File: config.mk
export PLATFORM = ihp-sg13g2
export DESIGN_NAME = run_controller
export DESIGN_NICKNAME = d
export VERILOG_FILES = /design/src/rtl/run_controller.sv
export SDC_FILE = /design/constraint.sdc
export NUM_CORES = 1
export LEC_CHECK = 0
export BUFFER_PORTS_ARGS = -buffer_cell sg13g2_buf_2
export CAP_MARGIN = 25
export CORE_MARGIN = 20
export CORE_UTILIZATION = 51
export DETAILED_ROUTE_END_ITERATION = 10
export PLACE_DENSITY = 0.78
export RECOVER_POWER = 50
export SLEW_MARGIN = 20
export SYNTH_ARGS = -nofsm -noshare
export SYNTH_HDL_FRONTEND = slang
export SYNTH_SLANG_ARGS = --single-unit
File: constraint.sdc
create_clock -name clk_in -period 1.4 [get_ports clk_in]
set_clock_uncertainty 0.1 [all_clocks]
set_input_delay 0.21 -clock clk_in [delete_from_list [all_inputs] [get_ports clk_in]]
set_output_delay 0.21 -clock clk_in [all_outputs]
set_load 0.1 [all_outputs]
File: src/rtl/run_controller.sv
// ---------------------------------------------------------------------------
// run_controller
//   Run/command sequencer between the USB command path and the readout
//   controller. Strobed host commands {op, val} are decoded into a run state
//   and an integration length. The block supports continuous runs,
//   N-frame bursts, a graceful stop at the next frame boundary, an immediate
//   abort, and deferred integration-length updates while a run is in flight.
//
// Ports
//   clk_in                  in   system clock
//   reset_n                 in   synchronous reset, active low
//   cmd[CMD_W]              in   {op[OP_W], val[VAL_W]} command word
//   cmd_valid               in   1-cycle strobe, cmd sampled this cycle
//   frame_done              in   1-cycle pulse at the end of each frame
//   running                 out  readout enable (registered)
//   integration_clock_count out  active integration length in clocks
//   frame_count[FRAME_W]    out  frames done since last START/BURST, saturating
//   state[2]                out  0 IDLE, 1 RUN_CONT, 2 RUN_BURST, 3 STOPPING
//   cmd_ack                 out  pulse one cycle after an accepted command
//   cmd_error               out  pulse one cycle after a rejected command
//
// Opcodes: 0 NOOP, 1 START, 2 STOP, 3 BURST, 4 SET_INTEG, 5 ABORT, 6/7 illegal.
// VAL_W + SCALE_SHIFT must not exceed CNT_W or the scaled value truncates.
// ---------------------------------------------------------------------------
module run_controller #(
  parameter int CMD_W         = 16,
  parameter int OP_W          = 3,
  parameter int SCALE_SHIFT   = 2,
  parameter int CNT_W         = 32,
  parameter int FRAME_W       = 16,
  parameter int DEFAULT_INTEG = 5000
) (
  input  logic               clk_in,
  input  logic               reset_n,
  input  logic [CMD_W-1:0]   cmd,
  input  logic               cmd_valid,
  input  logic               frame_done,
  output logic               running,
  output logic [CNT_W-1:0]   integration_clock_count,
  output logic [FRAME_W-1:0] frame_count,
  output logic [1:0]         state,
  output logic               cmd_ack,
  output logic               cmd_error
);

  localparam int VAL_W = CMD_W - OP_W;

  localparam logic [OP_W-1:0] OP_NOOP      = OP_W'(0);
  localparam logic [OP_W-1:0] OP_START     = OP_W'(1);
  localparam logic [OP_W-1:0] OP_STOP      = OP_W'(2);
  localparam logic [OP_W-1:0] OP_BURST     = OP_W'(3);
  localparam logic [OP_W-1:0] OP_SET_INTEG = OP_W'(4);
  localparam logic [OP_W-1:0] OP_ABORT     = OP_W'(5);

  typedef enum logic [1:0] {
    S_IDLE      = 2'd0,
    S_RUN_CONT  = 2'd1,
    S_RUN_BURST = 2'd2,
    S_STOPPING  = 2'd3
  } state_t;

  typedef struct packed {
    logic [OP_W-1:0]  op;
    logic [VAL_W-1:0] val;
  } cmd_t;

  cmd_t               cmd_d;
  logic [CNT_W-1:0]   val_scaled;
  logic [FRAME_W-1:0] burst_len;
  logic               val_zero;

  state_t             state_q, state_n;
  logic [CNT_W-1:0]   integ_q, integ_n;
  logic [CNT_W-1:0]   pend_q, pend_n;
  logic               pend_vld_q, pend_vld_n;
  logic [FRAME_W-1:0] frame_q, frame_n;
  logic [FRAME_W-1:0] remain_q, remain_n;
  logic               run_q;
  logic               ack_q, ack_n;
  logic               err_q, err_n;

  assign cmd_d      = cmd;
  assign val_scaled = CNT_W'(cmd_d.val) << SCALE_SHIFT;
  // Burst length takes the low FRAME_W bits of val (zero-extended if narrower).
  assign burst_len  = FRAME_W'(cmd_d.val);
  assign val_zero   = (cmd_d.val == '0);

  // Next-state logic. Evaluated in two phases so a frame boundary and a
  // command landing in the same cycle compose correctly: the frame boundary
  // moves the machine first, then the command acts on the resulting state
  // (so a START/BURST frame_count clear wins over the increment).
  always_comb begin
    state_n    = state_q;
    integ_n    = integ_q;
    pend_n     = pend_q;
    pend_vld_n = pend_vld_q;
    frame_n    = frame_q;
    remain_n   = remain_q;
    ack_n      = 1'b0;
    err_n      = 1'b0;

    // Phase 1: frame boundary (ignored while idle).
    if (frame_done && (state_q != S_IDLE)) begin
      if (frame_q != '1) frame_n = frame_q + FRAME_W'(1);
      if (pend_vld_q) begin
        integ_n    = pend_q;
        pend_vld_n = 1'b0;
      end
      case (state_q)
        S_RUN_BURST: begin
          remain_n = remain_q - FRAME_W'(1);
          // <= 1 rather than == 1 so a burst length that truncated to zero
          // still terminates on its first frame instead of wrapping.
          if (remain_q <= FRAME_W'(1)) begin
            remain_n = '0;
            state_n  = S_IDLE;
          end
        end
        S_STOPPING: state_n = S_IDLE;
        default: ;
      endcase
    end

    // Phase 2: command, applied on top of phase 1 results.
    if (cmd_valid) begin
      case (cmd_d.op)
        OP_NOOP: ;
        OP_START: begin
          if (val_zero) begin
            err_n = 1'b1;
          end else begin
            ack_n      = 1'b1;
            integ_n    = val_scaled;
            pend_vld_n = 1'b0;
            frame_n    = '0;
            state_n    = S_RUN_CONT;
          end
        end
        OP_STOP: begin
          ack_n = 1'b1;
          if ((state_n == S_RUN_CONT) || (state_n == S_RUN_BURST))
            state_n = S_STOPPING;
        end
        OP_BURST: begin
          if (val_zero) begin
            err_n = 1'b1;
          end else begin
            ack_n    = 1'b1;
            remain_n = burst_len;
            frame_n  = '0;
            state_n  = S_RUN_BURST;
          end
        end
        OP_SET_INTEG: begin
          if (val_zero) begin
            err_n = 1'b1;
          end else begin
            ack_n = 1'b1;
            if (state_n == S_IDLE) begin
              integ_n    = val_scaled;
              pend_vld_n = 1'b0;
            end else begin
              // Deferred to the next frame boundary; last write wins.
              pend_n     = val_scaled;
              pend_vld_n = 1'b1;
            end
          end
        end
        OP_ABORT: begin
          ack_n      = 1'b1;
          state_n    = S_IDLE;
          pend_vld_n = 1'b0;
          remain_n   = '0;
        end
        default: err_n = 1'b1;
      endcase
    end
  end

  always_ff @(posedge clk_in) begin
    if (!reset_n) begin
      state_q    <= S_IDLE;
      integ_q    <= CNT_W'(DEFAULT_INTEG);
      pend_q     <= '0;
      pend_vld_q <= 1'b0;
      frame_q    <= '0;
      remain_q   <= '0;
      run_q      <= 1'b0;
      ack_q      <= 1'b0;
      err_q      <= 1'b0;
    end else begin
      state_q    <= state_n;
      integ_q    <= integ_n;
      pend_q     <= pend_n;
      pend_vld_q <= pend_vld_n;
      frame_q    <= frame_n;
      remain_q   <= remain_n;
      run_q      <= (state_n != S_IDLE);
      ack_q      <= ack_n;
      err_q      <= err_n;
    end
  end

  assign running                 = run_q;
  assign integration_clock_count = integ_q;
  assign frame_count             = frame_q;
  assign state                   = state_q;
  assign cmd_ack                 = ack_q;
  assign cmd_error               = err_q;

endmodule

==> flow_metrics.py, run 1 <==
metrics = {
    "timing": {
        "rsz0062_at_grt": "yes",
        "drv_fanout": 1,
        "setup_ws_ns": -0.0577,
        "worst_pin_slew_ns": 0.434,
        "min_period_ns": 1.46,
        "setup_violations": 41,
        "fin_crit_sh": 1.04,
        "hold_slack_ns": 0.0308,
        "max_slew_margin": 0.827,
        "report.final.hold_viol_count": 0,
        "fmax_ghz": 0.686,
        "slew_viol_final": 0,
    },
    "logic_synthesis": {
        "synth_mux_area_frac": 0.00461,
        "netlist_area_um2": 7870,
        "postSynthAreaPerCell_um2": 16.7,
        "synth_compound_area_frac": 0.170,
        "ys_dominant_reg_cell": "dfrbpq_1",
        "synthDistinctLibCells": 36,
        "synth_top_area_cell": "dfrbpq_1",
        "yosys-top-cells-area": "dfrbpq_1, o21ai_1, a21oi_1, nand2_1, and2_1",
        "postSynthCellCount": 471,
        "synth-simple-area-share": 0.235,
        "synth_sequential_area_ratio": 0.517,
        "ys_seq_elements": 83,
        "synth_warnings": 1,
        "synth_comb_area_leader": "simple AND/OR/NAND/NOR gates",
        "synth-xor-area-share": 0.0185,
        "netlist.area_leader.share": 0.517,
    },
    "global_routing": {
        "grt_max_degree": 17,
        "antenna_found_initial": 0,
        "grtUsageTotal": 0.0816,
        "grt_pass1_vias": 4053,
        "grt.overflow.total": 0,
        "grt_pass1_wl_um": 25100,
    },
    "detailed_routing": {
        "firstDrtPassIters": 4,
        "drtIter0Drc": 224,
        "wl_um": 16500,
        "ant_nets": 0,
        "drcViolationCount": 0,
        "avgViaCountPerCell": 5.58,
        "wl_per_cell_um": 22.1,
        "vias": 4168,
    },
    "placement": {
        "place_congestion": 0.526,
        "io_buffers": 72,
        "place_ws_ns": -0.195,
        "place_hpwl_um": 13000,
    },
    "clocking": {
        "clock_sinks": 83,
        "root_buffer": "buf_4",
        "clock_latency_ns": 0.33,
        "h-tree-depth": 4,
        "clockBufferDepth": 2,
        "cts_tree": "built",
        "clkTransAtPathRegs_ns": 0.04,
        "cts-buffers-inserted": 17,
    },
    "floorplan": {
        "rows": 32,
        "start_util": 0.525,
        "fp.dieArea_um2": 27000,
        "dieWidth_um": 164,
        "taps": 0,
        "core_um2": 15000,
        "fp.dieH_um": 164,
        "io_pins": 73,
    },
    "layout": {
        "area_growth_pct": 31.3,
        "antenna_cells": 0,
        "fin_nets": 754,
        "layout-drive-gt1-share": 0.167,
    },
    "worst_setup_path": {
        "required_ns": 1.51,
        "cpMaxStageDelayCell": "and3_2",
        "crit_chain": "nor4_2, and3_2, buf_1, buf_8, and2_2, buf_1, o21ai_1, o21ai_1, o21ai_1",
        "critPathKind": "flip-flop to flip-flop",
        "critPathLaunchType": "flip-flop",
        "cp-end-kind": "flip-flop",
        "path_common_cell": "o21ai_1",
        "max_stage_delay_ns": 0.20,
        "critPathMaxFanout": 3,
        "worst-endpoint-arrival_ns": 1.57,
    },
    "run": {
        "cap_violations": 0,
    },
    "power": {
        "ir_worst_vdd_uv": 14000,
        "power_density_nw_per_um2": 515,
        "total_power_mw": 5.32,
        "total_leakage_power_nw": 343,
    },
    "status": {
        "outcome": "finished with violations",
        "violations": "max-fanout violations, negative setup slack",
    },
    "min_path": {
        "hp-class": "primary input to flip-flop",
    },
}
[cell families (layout without fill, tap and decap cells)]
| group | Yosys count | after routing |
|---|---|---|
| and+or+nand+nor | 204 | 204 |
| AOI/OAI and AO/OA | 130 | 130 |
| muxes | 2 | 2 |
| xor gates and xnor gates | 10 | 10 |
| other | 1 | 83 |
| buffers and inverters | 41 | 235 |
| DFF | 83 | 83 |
[per-stage QoR]
step                setup TNS (ns)  cells  area (um^2)  utilization
floorplan                        0    553         8510            -
global placement             -8.98    693         9660        0.645
detailed placement          -11.73    693         9660        0.645
CTS                              0    728        10200        0.679
global route                 -5.42    747        10300        0.690
finish                      -0.880    747        10300        0.690
[worst max-delay path: cells and delay by family (launching register included)]
family	cells	cell delay (ns)
AOI/OAI and AO/OA	3	0.28
DFF	1	0.19
and+or+nand+nor	3	0.50
buffers and inverters	3	0.26
[routing by layer]
metal,routed length (um),vias up,share of wire,GRT usage
Metal3,6880,157,0.42,0.125
Metal5,34,-,0.0021,0
Metal2,8570,1843,0.52,0.208
Metal1,-,2164,-,-
Metal4,1040,4,0.063,0.00325
[area by class of cell]
class,count,area (um^2)
timing repair buffer,193,1700
clock inverter,13,70.8
multi-input combinational,346,3390
sequential,83,4100
tie,83,602
inverter,10,54.4
fill,766,4650
clock buffer,19,406
[cell usage in the layout, fill, tap and decap left out, types with 11 or more instances in the layout]
cell type  instances
nand2_1           53
a22oi_1           11
nor3_1            15
a221oi_1          13
a21o_1            15
buf_8             25
buf_1            128
buf_2             49
dfrbpq_1          65
o21ai_1           45
nand2b_1          20
a21oi_1           41
tiehi             83
inv_1             23
nand3_1           15
and2_1            32
nor2_1            32
dfrbpq_2          18
[registers in the layout, indices dropped and copies added, names as in the netlist]
name,count
frame_count,16
cmd_error,1
running,1
pend_q,13
cmd_ack,1
integration_clock_count,32
remain_q,16
pend_vld_q,1
state,2
[power by group]
group	switching, mW	total (mW)	internal (mW)
Clock	0.661	1.57	0.905
Sequential	0.0146	3.25	3.24
Combinational	0.317	0.498	0.181
[path summary, 6_finish.rpt]
path,startpoint,endpoint,slack [ns],depth (start not counted)
hold reg to reg,integration_clock_count[17]$_SDFF_PN0_,integration_clock_count[17]$_SDFF_PN0_,0.17,1
hold / removal,reset_n,integration_clock_count[3]$_SDFF_PN1_,0.03,3
setup reg to reg,remain_q[8]$_SDFF_PN0_,remain_q[9]$_SDFF_PN0_,-0.06,9
setup / recovery,remain_q[8]$_SDFF_PN0_,remain_q[9]$_SDFF_PN0_,-0.06,9
[Yosys cell counts (6+ instances only)]
library cell	number
buf_2	12
nand3_1	15
xnor2_1	6
nor3_1	15
inv_1	10
buf_1	6
nor2b_1	6
o21ai_1	45
a22oi_1	11
nor2_1	32
and2_1	33
nand2_1	54
buf_4	9
a21oi_1	44
a21o_1	15
nand2b_1	20
dfrbpq_1	83
a221oi_1	13
[timing repair]
item                                    in CTS  in global routing
setup buffers                                3                 19
pin swaps                                    9                 35
hold buffers                                 0                  0
gates resized for setup                      1                 18
endpoints found under the setup margin      40                 72
No activity file was read; power rests on OpenSTA's default activity.
==> run 2: changes to the inputs <==
--- a/config.mk
+++ b/config.mk
@@ -8,9 +8,9 @@
 export BUFFER_PORTS_ARGS = -buffer_cell sg13g2_buf_2
 export CAP_MARGIN = 25
 export CORE_MARGIN = 20
-export CORE_UTILIZATION = 51
+export CORE_UTILIZATION = 32
 export DETAILED_ROUTE_END_ITERATION = 10
-export PLACE_DENSITY = 0.78
+export PLACE_DENSITY = 0.53
 export RECOVER_POWER = 50
 export SLEW_MARGIN = 20
 export SYNTH_ARGS = -nofsm -noshare
==> run 2 against run 1 <==
The flow still finishes with violations (max-fanout violations, negative setup slack). Worst hold slack better by 0.036 ns. Total power up 19%. Maximum frequency grew 0.32%. Cell count up 0.94%. Critical path depth shrank 1. Wire length rose by 5.7%. Die area rose by 44%. Sequential share of layout area is 1.8 points lower. Largest cell class unchanged. Highest routed layer unchanged. Final area up 5.0%. Setup slack improved by 0.0047 ns. Clock power grew 63%. Non-clock buffer count up 7.
==> flow_metrics.py, run 2 (synthesis gave the netlist of run 1 again) <==
metrics = {
    "timing": {
        "finalSetupTns_ns": -1.19,
        "min_period_ns": 1.45,
        "drv_fanout": 1,
        "max_slew_margin": 0.829,
        "worst_pin_slew_ns": 0.428,
        "fmax_ghz": 0.688,
        "hold_slack_ns": 0.0664,
        "fin_crit_sh": 1.04,
        "rsz0062_at_grt": "yes",
        "setup_violations": 33,
        "slew_viol_final": 0,
        "setup_ws_ns": -0.0530,
        "report.final.hold_viol_count": 0,
    },
    "global_routing": {
        "antenna_found_initial": 0,
        "grt_pass1_wl_um": 26500,
        "grtUsageTotal": 0.0606,
        "grt.overflow.total": 0,
        "grt_pass1_vias": 4145,
        "grt_max_degree": 17,
    },
    "floorplan": {
        "fp.dieArea_um2": 38700,
        "rows": 40,
        "io_pins": 73,
        "start_util": 0.333,
        "fp.dieH_um": 197,
        "dieWidth_um": 197,
        "core_um2": 23700,
        "taps": 0,
    },
    "worst_setup_path": {
        "path_delay_family": "simple AND/OR/NAND/NOR gates",
        "r2r_end": "integration_clock_count[25]$_SDFF_PN0_",
        "worst-endpoint-arrival_ns": 1.54,
        "cp-end-kind": "flip-flop",
        "rrSetupSlack_ns": -0.05,
        "path_buf_inv": 2,
        "required_ns": 1.49,
        "crit_chain": "nor4_2, and3_2, a21oi_2, o21ai_1, a221oi_1, buf_4, buf_8, and2_1",
        "r2r-start": "remain_q[8]$_SDFF_PN0_",
        "cpMaxStageDelayCell": "and3_2",
        "ff2ff_path_depth": 8,
        "critPathKind": "flip-flop to flip-flop",
        "crit_path_end": "integration_clock_count[25]$_SDFF_PN0_",
        "cp.depth": 8,
        "max_stage_delay_ns": 0.21,
        "critPathMaxFanout": 8,
        "startpoint": "remain_q[8]$_SDFF_PN0_",
        "critPathLaunchType": "flip-flop",
    },
    "detailed_routing": {
        "firstDrtPassIters": 4,
        "avgViaCountPerCell": 5.38,
        "ant_nets": 0,
        "wl_per_cell_um": 23.2,
        "drcViolationCount": 0,
        "vias": 4055,
        "drtIter0Drc": 201,
        "wl_um": 17500,
    },
    "clocking": {
        "cts_tree": "built",
        "clockBufferDepth": 2,
        "ctsHoldBuffers": 0,
        "cts-buffers-inserted": 17,
        "clock_sinks": 83,
        "root_buffer": "buf_8",
        "clock_latency_ns": 0.30,
        "clkTransAtPathRegs_ns": 0.03,
        "h-tree-depth": 4,
    },
    "status": {
        "outcome": "finished with violations",
        "violations": "max-fanout violations, negative setup slack",
    },
    "layout": {
        "fillers": 1473,
        "finalNonFillerCells": 754,
        "antenna_cells": 0,
        "fin_nets": 761,
        "post-route-util": 0.458,
        "multi_input_area_um2": 3440,
        "largest_reg_flops": 32,
        "final_cell_mix": "buf_1, tiehi, dfrbpq_1",
        "layout-drive-gt1-share": 0.190,
        "regArea_um2": 4100,
        "area_growth_pct": 37.8,
        "final_common_cell": "buf_1",
        "fin_area_um2": 10800,
    },
    "placement": {
        "dp_cells": 699,
        "place_ws_ns": -0.261,
        "io_buffers": 72,
        "place_congestion": 0.526,
        "place_hpwl_um": 13700,
        "dpl_cell_area_um2": 9670,
    },
    "power": {
        "total_leakage_power_nw": 857,
        "ir_worst_vdd_uv": 12600,
        "power_density_nw_per_um2": 585,
        "total_power_mw": 6.34,
    },
    "min_path": {
        "hp-class": "primary input to flip-flop",
    },
    "run": {
        "cap_violations": 0,
    },
}
## run 2: cell count changes in the layout (fill, tap and decap cells not counted), sizes merged
cell,delta
buf,+7
## run 2: cell type report
| cell class | count | area share |
|---|---|---|
| inverters | 10 | 0.00502 |
| clock inverters | 13 | 0.00653 |
| repair buffers | 200 | 0.167 |
| clock buffers | 19 | 0.0704 |
| multi-input cells | 346 | 0.317 |
| flip-flops and latches | 83 | 0.379 |
| tie cells | 83 | 0.0556 |
## run 2: how the worst min path moves through the flow
| stage | cells past startpoint | slack [ns] | to | from |
|---|---|---|---|---|
| final | 3 | 0.07 | integration_clock_count[3]$_SDFF_PN1_ | reset_n |
| after global routing | 3 | 0.06 | integration_clock_count[3]$_SDFF_PN1_ | reset_n |
| after CTS | 3 | 0.04 | integration_clock_count[3]$_SDFF_PN1_ | reset_n |
| after detailed placement | 1 | 0.16 | integration_clock_count[19]$_SDFF_PN0_ | integration_clock_count[19]$_SDFF_PN0_ |
| after global placement | 1 | 0.16 | integration_clock_count[18]$_SDFF_PN0_ | integration_clock_count[18]$_SDFF_PN0_ |
| after floorplan | 2 | 0.16 | remain_q[15]$_SDFF_PN0_ | remain_q[15]$_SDFF_PN0_ |
## run 2: per-layer routing
metal   GRT usage  vias up  routed length, um
Metal1          -     2179                  -
Metal3     0.0975       88               7700
Metal5          0        -                 26
Metal2      0.151     1786               9210
Metal4          0        2                545
## run 2: tightest hold or removal path, stage by stage
cell	delay, ns
buf_2	0.08
o21ai_1	0.05
a21o_1	0.06
## run 2: what timing repair did
| item | CTS | global route |
|---|---|---|
| setup endpoints to repair | 49 | 64 |
| resized for setup | 8 | 34 |
| pin swaps | 7 | 42 |
| setup buffers | 1 | 23 |
## run 2: power breakdown
part | total [mW] | switching, mW | internal (mW)
logic | 0.514 | 0.317 | 0.197
registers | 3.26 | 0.0151 | 3.25
clock network | 2.56 | 0.810 | 1.75
==> run 3: changes to the inputs <==
--- a/config.mk
+++ b/config.mk
@@ -7,6 +7,7 @@
 export LEC_CHECK = 0
 export BUFFER_PORTS_ARGS = -buffer_cell sg13g2_buf_2
 export CAP_MARGIN = 25
+export CORE_ASPECT_RATIO = 0.5
 export CORE_MARGIN = 20
 export CORE_UTILIZATION = 32
 export DETAILED_ROUTE_END_ITERATION = 10
==> run 3 against run 2 <==
The flow still finishes with violations (max-fanout violations, negative setup slack). Total power about the same. First-iteration DRC count is 1.5% lower. Combinational power is essentially flat. Core utilization is essentially flat. Highest routed layer is now Metal4. Count of clock-buffer cells in the layout unchanged. Non-clock buffer count shrank 17. Cell count is 2.3% lower.
==> flow_metrics.py, run 3 (synthesis gave the netlist of run 1 again) <==
metrics = {
    "status": {
        "outcome": "finished with violations",
        "violations": "max-fanout violations, negative setup slack",
    },
    "power": {
        "p_clk_frac": 0.404,
        "p_sw_frac": 0.181,
        "combPwrFrac": 0.082,
        "total_leakage_power_nw": 845,
        "power_density_nw_per_um2": 591,
        "cell_internal_pwr_mw": 5.19,
        "ir_worst_vdd_uv": 4820,
        "seqPwrFrac": 0.514,
        "switching_power_mw": 1.15,
    },
    "detailed_routing": {
        "drtIter0Drc": 198,
        "firstDrtPassIters": 4,
        "wl_metal4_um": 125,
        "vias": 3880,
        "wl_per_cell_um": 23.3,
        "drcViolationCount": 0,
        "wl_um": 17200,
        "wl_metal2_um": 9380,
        "avgViaCountPerCell": 5.26,
        "route.metal3.wl_um": 7650,
        "ant_nets": 0,
    },
    "min_path": {
        "hp-class": "primary input to flip-flop",
    },
    "clocking": {
        "root_buffer": "buf_8",
        "cts-buffers-inserted": 17,
        "h-tree-depth": 4,
        "clkTransAtPathRegs_ns": 0.03,
        "clockBufferDepth": 2,
        "clock_sinks": 83,
        "clock_latency_ns": 0.30,
        "cts_tree": "built",
    },
    "layout": {
        "layout-drive-gt1-share": 0.193,
        "final_common_cell": "buf_1",
        "largest_reg_flops": 32,
        "area_growth_pct": 36.3,
        "antenna_cells": 0,
        "fin_nets": 744,
        "finalNonFillerCells": 737,
        "final_cell_mix": "buf_1, tiehi, dfrbpq_1",
        "fillers": 1463,
    },
    "floorplan": {
        "fp.dieArea_um2": 39500,
        "core_um2": 23400,
        "start_util": 0.336,
        "rows": 28,
        "io_pins": 73,
        "taps": 0,
        "dieWidth_um": 262,
        "fp.dieH_um": 151,
    },
    "global_routing": {
        "grt_max_degree": 17,
        "grtUsageTotal": 0.0582,
        "grt_pass1_wl_um": 26300,
        "antenna_found_initial": 0,
        "grt.overflow.total": 0,
        "grt_pass1_vias": 4029,
    },
    "timing": {
        "worst_pin_slew_ns": 0.431,
        "max_slew_margin": 0.828,
        "hold_slack_ns": 0.0895,
        "setup_violations": 51,
        "setup_ws_ns": -0.0514,
        "report.final.hold_viol_count": 0,
        "slew_viol_final": 0,
        "drv_fanout": 1,
        "fmax_ghz": 0.689,
        "min_period_ns": 1.45,
        "fin_crit_sh": 1.04,
        "rsz0062_at_grt": "yes",
    },
    "worst_setup_path": {
        "worst-endpoint-arrival_ns": 1.53,
        "cp-end-kind": "flip-flop",
        "critPathLaunchType": "flip-flop",
        "critPathKind": "flip-flop to flip-flop",
        "max_stage_delay_ns": 0.22,
        "required_ns": 1.47,
        "cpMaxStageDelayCell": "and3_2",
        "critPathMaxFanout": 6,
        "crit_chain": "nor4_2, and3_2, buf_2, buf_8, and2_2, buf_8, o21ai_1, a22oi_1, o21ai_1",
    },
    "placement": {
        "dp_cells": 690,
        "place_congestion": 0.492,
        "place_hpwl_um": 13600,
        "io_buffers": 72,
    },
    "run": {
        "cap_violations": 0,
    },
}
-- run 3: cell count changes in the layout (fill, tap and decap cells not counted), moves of 2 or more --
cell / change
a21oi_1: +4
a21oi_2: -4
buf_1: -22
buf_2: +3
buf_8: +2
-- run 3: power by group through the flow --
stage,sequential [mW],combinational (mW),clock [mW]
after floorplan,3.37,0.227,0
after global placement,3.29,0.473,0
after detailed placement,3.29,0.471,0
after CTS,3.26,0.478,2.63
after global routing,3.26,0.561,2.72
final,3.26,0.517,2.56
-- run 3: timing repair --
item                       4_1_cts  5_1_grt
hold buffers                     0        0
gates resized for setup          9       27
setup endpoints to repair       48       72
setup buffers                    4       12
pin swaps                       12       46
-- run 3: layer usage --
| layer | global-route usage | part of all wire | vias to the layer above |
|---|---|---|---|
| Metal1 | - | - | 2144 |
| Metal2 | 0.143 | 0.55 | 1704 |
| Metal3 | 0.0955 | 0.45 | 32 |
| Metal4 | 0 | 0.0073 | 0 |
| Metal5 | 0 | 0 | - |
-- run 3: cell type report --
| class | count | area [um^2] | area share |
|---|---|---|---|
| Clock buffer | 19 | 764 | 0.0712 |
| Inverter | 10 | 56.2 | 0.00524 |
| Tie cell | 83 | 602 | 0.0562 |
| Timing Repair Buffer | 183 | 1720 | 0.161 |
| Multi-Input combinational cell | 346 | 3410 | 0.318 |
| Sequential cell | 83 | 4100 | 0.382 |
| Clock inverter | 13 | 70.8 | 0.00660 |
-- run 3: final timing paths --
check	from	endpoint	slack [ns]	cells past startpoint
hold reg to reg	integration_clock_count[31]$_SDFF_PN0_	integration_clock_count[31]$_SDFF_PN0_	0.17	1
hold / removal	reset_n	cmd_ack$_SDFF_PN0_	0.09	3
setup / recovery	remain_q[8]$_SDFF_PN0_	remain_q[6]$_SDFF_PN0_	-0.05	9
setup reg to reg	remain_q[8]$_SDFF_PN0_	remain_q[6]$_SDFF_PN0_	-0.05	9
-- run 3: per-stage QoR --
step	util	power, mW	setup slack [ns]	setup TNS [ns]	area, um^2
floorplan	-	3.60	0.000523	0	8510
global placement	0.412	3.76	-0.166	-9.22	9660
detailed placement	0.412	3.76	-0.212	-11.65	9660
CTS	0.450	6.37	-0.0119	-0.0412	10600
global route	0.458	6.54	-0.138	-5.45	10700
finish	0.458	6.34	-0.0514	-0.865	10700
-- run 3: worst max-delay path: cells and delay by family, from the launching register on --
family	cells	cell delay, ns
buf+inv	3	0.27
simple gates	3	0.53
flops	1	0.19
compound gates	3	0.24
